**src/rtl/rob_multi_commit.sv**
```systemverilog
// Circular reorder buffer: one allocation per cycle, NUM_WB writeback ports,
// up to COMMIT_W in-order retirements per cycle and selective squash of younger entries.
module rob_multi_commit #(
    parameter int unsigned DEPTH     = 16,
    parameter int unsigned PAYLOAD_W = 64,
    parameter int unsigned RESULT_W  = 16,
    parameter int unsigned NUM_WB    = 3,
    parameter int unsigned COMMIT_W  = 2,
    parameter int unsigned TAG_W     = $clog2(DEPTH)
) (
    input  logic                          clk_i,
    input  logic                          reset_i,
    input  logic                          alloc_valid_i,
    input  logic [PAYLOAD_W-1:0]          alloc_payload_i,
    output logic                          alloc_ready_o,
    output logic [TAG_W-1:0]              alloc_tag_o,
    input  logic [NUM_WB-1:0]             wb_valid_i,
    input  logic [NUM_WB*TAG_W-1:0]       wb_tag_i,
    input  logic [NUM_WB*RESULT_W-1:0]    wb_data_i,
    output logic [COMMIT_W-1:0]           commit_valid_o,
    output logic [COMMIT_W*PAYLOAD_W-1:0] commit_payload_o,
    output logic [COMMIT_W*RESULT_W-1:0]  commit_data_o,
    input  logic                          commit_ready_i,
    input  logic                          flush_i,
    input  logic [TAG_W-1:0]              flush_tag_i,
    output logic [TAG_W:0]                count_o,
    output logic                          empty_o,
    output logic                          full_o
);

    localparam int unsigned CNT_W = TAG_W + 1;

    logic [TAG_W-1:0]     head_q, head_d, tail_q, tail_d;
    logic [CNT_W-1:0]     count_q, count_d;
    logic [DEPTH-1:0]     occ_q, occ_d, done_q, done_d;
    logic [PAYLOAD_W-1:0] payload_q [DEPTH];
    logic [PAYLOAD_W-1:0] payload_d [DEPTH];
    logic [RESULT_W-1:0]  data_q [DEPTH];
    logic [RESULT_W-1:0]  data_d [DEPTH];

    logic [TAG_W-1:0]     age_c [DEPTH];
    logic [DEPTH-1:0]     live_c;
    logic [TAG_W-1:0]     flush_age_c;
    logic                 flush_live_c;
    logic                 alloc_fire_c;
    logic [CNT_W-1:0]     n_commit_c;

    assign count_o       = count_q;
    assign empty_o       = (count_q == '0);
    assign full_o        = (count_q == CNT_W'(DEPTH));
    assign alloc_ready_o = ~full_o & ~flush_i;
    assign alloc_tag_o   = tail_q;
    assign alloc_fire_c  = alloc_valid_i & alloc_ready_o;
    assign flush_age_c   = flush_tag_i - head_q;
    assign flush_live_c  = flush_i & ({1'b0, flush_age_c} < count_q);

    // Age of every slot relative to head; live means inside the occupied window.
    always_comb begin : live_calc
        for (int unsigned t = 0; t < DEPTH; t++) begin
            age_c[t]  = TAG_W'(t) - head_q;
            live_c[t] = occ_q[t] & ({1'b0, age_c[t]} < count_q);
        end
    end

    // Retirable slots form a contiguous done prefix starting at head.
    always_comb begin : commit_calc
        logic prefix;
        prefix           = 1'b1;
        commit_valid_o   = '0;
        commit_payload_o = '0;
        commit_data_o    = '0;
        for (int unsigned k = 0; k < COMMIT_W; k++) begin
            prefix = prefix & (CNT_W'(k) < count_q) & done_q[head_q + TAG_W'(k)];
            commit_valid_o[k]                         = prefix;
            commit_payload_o[k*PAYLOAD_W +: PAYLOAD_W] = payload_q[head_q + TAG_W'(k)];
            commit_data_o[k*RESULT_W +: RESULT_W]      = data_q[head_q + TAG_W'(k)];
        end
    end

    always_comb begin : n_commit_calc
        n_commit_c = '0;
        if (commit_ready_i) begin
            for (int unsigned k = 0; k < COMMIT_W; k++) begin
                n_commit_c = n_commit_c + CNT_W'(commit_valid_o[k]);
            end
        end
    end

    always_comb begin : next_state
        head_d    = head_q + TAG_W'(n_commit_c);
        tail_d    = tail_q;
        count_d   = count_q;
        occ_d     = occ_q;
        done_d    = done_q;
        payload_d = payload_q;
        data_d    = data_q;

        // Highest port applied first so the lowest index overrides on a tag collision.
        for (int unsigned t = 0; t < DEPTH; t++) begin
            for (int p = int'(NUM_WB) - 1; p >= 0; p--) begin
                if (wb_valid_i[p] && (wb_tag_i[p*int'(TAG_W) +: TAG_W] == TAG_W'(t))
                    && live_c[t] && !done_q[t]) begin
                    done_d[t] = 1'b1;
                    data_d[t] = wb_data_i[p*int'(RESULT_W) +: RESULT_W];
                end
            end
        end

        for (int unsigned k = 0; k < COMMIT_W; k++) begin
            if (commit_ready_i && commit_valid_o[k]) begin
                occ_d[head_q + TAG_W'(k)]  = 1'b0;
                done_d[head_q + TAG_W'(k)] = 1'b0;
            end
        end

        if (flush_live_c) begin
            for (int unsigned t = 0; t < DEPTH; t++) begin
                if (age_c[t] > flush_age_c) begin
                    occ_d[t]  = 1'b0;
                    done_d[t] = 1'b0;
                end
            end
            // Retiring past the flush target leaves the buffer empty.
            if (n_commit_c > {1'b0, flush_age_c}) begin
                count_d = '0;
            end else begin
                count_d = {1'b0, flush_age_c} + CNT_W'(1) - n_commit_c;
            end
            tail_d = head_d + TAG_W'(count_d);
        end else begin
            count_d = count_q + CNT_W'(alloc_fire_c) - n_commit_c;
            tail_d  = tail_q + TAG_W'(alloc_fire_c);
        end

        if (alloc_fire_c) begin
            payload_d[tail_q] = alloc_payload_i;
            occ_d[tail_q]     = 1'b1;
            done_d[tail_q]    = 1'b0;
        end
    end

    always_ff @(posedge clk_i) begin
        if (reset_i) begin
            head_q  <= '0;
            tail_q  <= '0;
            count_q <= '0;
            occ_q   <= '0;
            done_q  <= '0;
            for (int unsigned t = 0; t < DEPTH; t++) begin
                payload_q[t] <= '0;
                data_q[t]    <= '0;
            end
        end else begin
            head_q    <= head_d;
            tail_q    <= tail_d;
            count_q   <= count_d;
            occ_q     <= occ_d;
            done_q    <= done_d;
            payload_q <= payload_d;
            data_q    <= data_d;
        end
    end

endmodule
```
**config.mk**
```make
export PLATFORM = asap7
export DESIGN_NAME = rob_multi_commit
export DESIGN_NICKNAME = d
export VERILOG_FILES = /design/src/rtl/rob_multi_commit.sv
export SDC_FILE = /design/constraint.sdc
export NUM_CORES = 2
export LEC_CHECK = 0
export BUFFER_PORTS_ARGS = -buffer_cell BUFx2_ASAP7_75t_R
export CORE_MARGIN = 1
export CORE_UTILIZATION = 35
export CORNER = BC
export DETAILED_ROUTE_END_ITERATION = 8
export GPL_TIMING_DRIVEN = 0
export PLACE_DENSITY_LB_ADDON = 0.1
export SETUP_SLACK_MARGIN = 30.0
export SLEW_MARGIN = 5
export SYNTH_ARGS = -nofsm -noshare
export SYNTH_HDL_FRONTEND = slang
export SYNTH_SLANG_ARGS = --single-unit
```
**constraint.sdc**
```tcl
# times in ps, capacitances in fF
create_clock -name clk_i -period 593 [get_ports clk_i]
set_clock_uncertainty 15 [all_clocks]
set_input_delay 118.6 -clock clk_i [delete_from_list [all_inputs] [get_ports clk_i]]
set_output_delay 118.6 -clock clk_i [all_outputs]
set_load 1 [all_outputs]
```
Word-level counts from Yosys, hierarchy flattened
Cells that the tools add are included.
{ "classes": {"n_addsub": 26, "mul": 0, "div_mod_pow": 0, "n_lt_le_gt_ge": 46, "n_eq_ne": 46, "shift": 0, "mux": 166, "bitwise": 36, "n_reduce_logical": 186} }
{ "op_table": {"columns": ["operator", "n"], "rows": [
  ["1024-bit bitwise mux", 1],
  ["16-bit 2-to-1 mux", 60],
  ["64-bit binary-select mux with 4-bit select", 2],
  ["64-bit 2-to-1 mux", 5],
  ["64-bit demux with 4-bit select", 1],
  ["1-bit logical AND", 150],
  ["16-bit binary-select mux with 4-bit select", 2],
  ["4-bit == test, second input constant", 24],
  ["4-bit by 5-bit less-than comparator with 1-bit output", 17],
  ["1-bit 2-to-1 mux", 85],
  ["16-bit bitwise AND", 5],
  ["4-bit > comparator", 16],
  ["4-bit by 3-bit == test with 1-bit output, second input constant", 12],
  ["16-bit inverter", 3],
  ["3-bit nonzero test", 16],
  ["4-bit subtractor, first input constant", 8],
  ["4-bit by 2-bit == test with 1-bit output, second input constant", 6],
  ["1-bit bitwise AND", 22],
  ["1-bit logical NOT", 16],
  ["16-bit bitwise OR", 1],
  ["3-bit by 4-bit subtractor with 4-bit output, first input constant", 4],
  ["5-bit >= comparator, second input constant", 3],
  ["4-bit by 5-bit less-than comparator with 1-bit output, second input constant", 3],
  ["5-bit 2-to-1 mux", 3],
  ["other kinds (24)", 41]
]} }
{ "totals": {"ff_bits": 1325, "latchBits": 0, "ram_bits": 0, "rom_bits": 0, "memories": 0} }

Logic depth before layout (Yosys ltp)
{ "logic_depth": {"depth_word": 16, "ltp_mapped": 18, "depth_no_buf": 15} }

Least setup slack after synthesis
No wires, ideal clock.
{ "synth_timing": {"kind": "register -> register", "start": "register head_q[1]", "end": "register tail_q[3], in the netlist alloc_tag_o[3]", "setup_ps": 15.2, "t_arrival_ps": 459.8, "required_time_ps": 562.8, "path_slack_ps": 103.1, "stages_incl_launch_ff": 18, "synth_period_minus_slack_ps": 489.9, "cell_sequence": "DFFHQNx1 > BUFx6f > BUFx6f > BUFx2 > OA211x2 > OA33x2 > AND4x1 > AND2x2 > NOR2x1 > NAND2x1 > FAx1 > OAI21x1 > NOR2x1 > INVx1 > AO32x1 > OA31x2 > AND3x1 > OA31x2"} }
{ "synth_between": {"elab_chain_len": 12} }
{ "synth_lines": {"columns": ["item", "line", "rtl"], "rows": [
  ["start: declaration", "33", "logic [TAG_W-1:0] head_q, head_d, tail_q, tail_d;"],
  ["start signal: assignment", "144", "head_q <= '0;"],
  ["start signal: assignment", "154", "head_q <= head_d;"],
  ["branches (longest 11 deep; another with 5-bit subtractor)", null, null],
  ["4-bit 2-to-1 mux *", "116", "if (flush_live_c) begin"],
  ["end signal: assignment", "155", "tail_q <= tail_d;"],
  ["end: declaration", "33", null]
]} }
Mark *: on every way between the ends. The select of a mux whose other input is x is not followed.
A chain may end at the register's enable or synchronous reset.

Final worst setup path
{ "layout_timing": {"start": "register head_q[1]", "end": "output port commit_payload_o[117]"} }
{ "layout_between": {"elab_chain_len": 5} }
{ "layout_lines": {"columns": ["item", "line", "rtl"], "rows": [
  ["4-bit by 1-bit adder with 4-bit output", "75", "commit_payload_o[k*PAYLOAD_W +: PAYLOAD_W] = payload_q[head_q + TAG_W'(k)];"],
  ["4-bit inverter with 5-bit output (not written as such)", "75", null],
  ["64-bit binary-select mux with 4-bit select", "75", null],
  ["64-bit 2-to-1 mux (not written as such) (2 in series)", "75", null],
  ["end: declaration", "21", "output logic [COMMIT_W*PAYLOAD_W-1:0] commit_payload_o,"]
]} }
Every way passes these cells. The select of a mux whose other input is x is not followed.

==> impl_metrics.tcl <==
set metrics [dict create \
    synthToLayoutAreaGrowth_pct 8.742 \
    layout_min_cycle_time_ps 565.5 \
    synth-xor-area-share_pct 0.5052 \
    holdPathStages 1 \
    globalRouteOverflowTotal 0 \
    synth_comb_area_leader "compound AO/OA/AOI/OAI gates" \
    r2r_start "head_q[1]" \
    startpoint_type "register" \
    root_buffer "BUFx16f" \
    worstHoldStart "occ_q[3]" \
    die_h_um 61.61 \
    min_delay_worst_endpoint "occ_q[3]" \
    dr_wl_m3_um 29570 \
    async_reset_ff_share_pct 0 \
    grtUsageTotal_pct 19.10 \
    io_buffers 301 \
    setup_violations 0 \
    nets 11150 \
    ys.flop_type "DFFHQNx1" \
    clk_pin_slew_worst_paths_ps 18 \
    power.total_mw 9.303 \
    wl_um 64290 \
    cellPowerDensity_mw_per_mm2 6878 \
    dr.pass1.iters 8 \
    wirelength_m2_um 21540 \
    slew_headroom_pct 58.87 \
    synth_area_per_cell_um2 0.1177 \
    max_freq_mhz 1768 \
    dpl-instance-area_mm2 0.001285 \
    grt_pass1_vias 94150 \
    hold_ws_ps 20.01 \
    rr_endpoint "alloc_tag_o[3]" \
    regToRegSetupSlack_ps 60 \
    place_hpwl_um 50520 \
    grt_max_degree 23 \
    cts_buffers 84 \
    combinationalPowerShare_pct 20.5 \
    place.gp.congestion 0.7060 \
    required_ps 459 \
    core_area_mm2 0.003538 \
    hp-class "reg -> reg" \
    wl_per_cell_um 5.479 \
    ys_warn_count 1 \
    syn_nets 10710 \
    die_area_mm2 0.003796 \
    hold_buffers 0 \
    stdcell_area_mm2 0.001353 \
    drv_slew 0 \
    drtAntennaViolNets 0 \
    post-route-drc-count 0 \
    syn_area_mm2 0.001244 \
    drt-vias-per-instance 10.19 \
    switchingPower_mw 2.624 \
    setup.worst_path.end_class "primary output" \
    htreeDepth 3 \
    routed.top_layer "M7" \
    rsz0062_at_grt "true" \
    status "finished clean" \
    via_count 119500 \
    switching_share_pct 28.21 \
    ys_seq_elements 1325 \
    crit_arrival_ps 432 \
    drtIter0Drc 3145 \
    maxCapViolations 0 \
    diodes 0 \
    worst_pin_slew_ps 131.6 \
    die-width_um 61.61 \
    hold_viol_final 0 \
    cp_max_fo 10 \
    synth_cell_types 49 \
    cts_buffer_depth 4 \
    synth_compound_area_share_pct 37.52 \
    seq_area_frac_synth_pct 31.06 \
    clock_sinks 1325 \
    drive_gt1_share_pct 45.10 \
    initial_utilization_pct 35.16 \
    place_inst 11530 \
    utilization_pct 38.23 \
    synthAdderAreaFrac_pct 0.3938 \
    period_share_pct 95.36 \
    synth-simple-area-share_pct 20.93 \
    reg2regPathDepth 17 \
    grt_pass1_wl_um 80950 \
    final_cells 11730 \
    io_pins 310 \
    power.leakage_nw 1048 \
    p_int_mw 6.678 \
    path_class "reg -> out" \
    clock_power_share_pct 39.9 \
    synthCells 10570 \
    route.m4.wl_um 8578 \
    worstSkewPairLatency_ps 99 \
    fillers 17830 \
    ir_drop_mv 5.800 \
    p_seq_share_pct 39.6 \
    placement_rows 220 \
    cts_tree "done" \
]
-- worst max-delay path by stage --
stage | start | slack (ps) | end
detailed placement | head_q[1] | -21 | commit_payload_o[76]
global placement | head_q[1] | -21 | commit_payload_o[76]
global route | head_q[1] | 22 | commit_payload_o[5]
CTS | head_q[1] | 16 | commit_payload_o[76]
finish | head_q[1] | 27 | commit_payload_o[117]
floorplan | head_q[1] | 103 | alloc_tag_o[3]
-- routing by layer --
layer	up-vias	track usage, %
M1	38080	-
M2	68110	39.38
M3	11620	37.68
M4	1589	8.329
M5	98	7.585
M6	35	0.6223
M7	-	0.6351
-- per-stage QoR --
step	setup WS, ps	setup TNS, ps
6_report	27.50	0
5_1_grt	21.57	0
4_1_cts	16.20	0
3_5_place_dp	-20.92	-157.1
3_3_place_gp	-20.92	-151.5
2_1_floorplan	103.1	0
-- registers in the layout (all words and copies together) (netlist names) --
register / count
payload_q: 1024
done_q: 16
data_q: 256
head_q: 4
count_o: 5
alloc_tag_o: 4
occ_q: 16
-- placed cells by master, fill, tap and decap left out, types with 73 or more instances in the layout --
cell type / synthesis / layout
OR3x1: 252 / 252
DFFHQNx1: 1325 / 1324
AND3x1: 79 / 79
AND2x2: 668 / 667
BUFx4f: 3 / 73
BUFx24: 0 / 86
OA222x2: 73 / 73
AO21x1: 1524 / 1476
NAND2x1: 1533 / 1521
INVx1: 726 / 725
AO32x1: 78 / 78
AOI21x1: 118 / 118
OA21x2: 357 / 357
NOR2x1: 310 / 310
BUFx3: 25 / 179
BUFx2: 1139 / 1221
OA211x2: 1981 / 1981
-- area by class of cell --
type | count | area (um2) | area share, %
Timing Repair Buffer | 356 | 28.01 | 2.071
Multi-Input combinational cell | 7336 | 739.8 | 54.69
Clock inverter | 16 | 2.187 | 0.1617
Buffer | 1179 | 99.81 | 7.379
Inverter | 727 | 31.84 | 2.354
Sequential cell | 1325 | 386.4 | 28.57
Tap cell | 662 | 19.30 | 1.427
Clock buffer | 132 | 45.30 | 3.349
-- cell families (layout without fill, tap and decap cells) --
group                    count (synthesis)  in the layout
adder cells (fa/ha/maj)                 34             34
AO/OA/AOI/OAI                         4313           4313
AND/OR/NAND/NOR                       2950           2950
XOR/XNOR                                39             39
buffers and inverters                 1906           2410
flip-flops                            1325           1325
-- cell usage after synthesis, types with 3 or more instances --
| master | instances | area (um2) |
|---|---|---|
| AO211x2 | 17 | 3.966 |
| BUFx6f | 11 | 1.604 |
| BUFx2 | 1139 | 83.03 |
| NOR2x1 | 310 | 27.12 |
| NAND3x1 | 6 | 0.9623 |
| OR2x2 | 41 | 3.587 |
| BUFx4f | 3 | 0.3499 |
| AND3x1 | 79 | 6.911 |
| AOI22x1 | 9 | 1.312 |
| OAI22x1 | 16 | 2.333 |
| XNOR2x2 | 35 | 5.613 |
| OA31x2 | 5 | 1.094 |
| AND4x1 | 28 | 2.858 |
| BUFx3 | 25 | 2.187 |
| OAI21x1 | 14 | 1.633 |
| OR3x1 | 252 | 22.04 |
| NAND2x2 | 3 | 0.4374 |
| OA33x2 | 3 | 0.4374 |
| INVx1 | 726 | 31.76 |
| OA211x2 | 1981 | 231.1 |
| MAJx2 | 28 | 3.674 |
| OR4x1 | 11 | 1.123 |
| AOI211x1 | 60 | 10.50 |
| AND2x2 | 668 | 58.44 |
| AO221x1 | 26 | 3.791 |
| NOR3x1 | 9 | 1.443 |
| FAx1 | 6 | 1.225 |
| OR3x2 | 3 | 0.3062 |
| NAND2x1 | 1533 | 134.1 |
| OA22x2 | 16 | 2.333 |
| AOI221x1 | 7 | 1.429 |
| AO32x1 | 78 | 9.098 |
| AO21x1 | 1524 | 133.3 |
| AO33x2 | 5 | 0.7290 |
| OA21x2 | 357 | 36.44 |
| AOI21x1 | 118 | 13.76 |
| DFFHQNx1 | 1325 | 386.4 |
| OA222x2 | 73 | 12.77 |
-- critical path: stages (launching register included) --
cell	delay (ps)
DFFHQNx2	48
BUFx6f	19
BUFx12f	13
BUFx12f	12
BUFx12f	15
BUFx4f	20
BUFx6f	25
BUFx6f	15
AND2x2	16
AO21x1	16
AND2x2	14
AO21x1	18
AO32x1	25
AOI21x1	25
BUFx3	21
-- repair_timing --
item	CTS	global route
gates resized for setup	425	103
gates cloned	5	1
setup buffers	32	17
pin swaps	12	31
setup endpoints to repair	160	146
-- power by group through the flow --
stage                     combinational (mW)  sequential [mW]  clock (mW)
after floorplan                         1.31             3.79           0
after global placement                  1.85             3.80           0
after detailed placement                1.85             3.80           0
after CTS                               1.86             3.69        3.68
after global routing                    1.94             3.69        3.78
final                                   1.91             3.69        3.71
(Power assumes the default switching activity.)
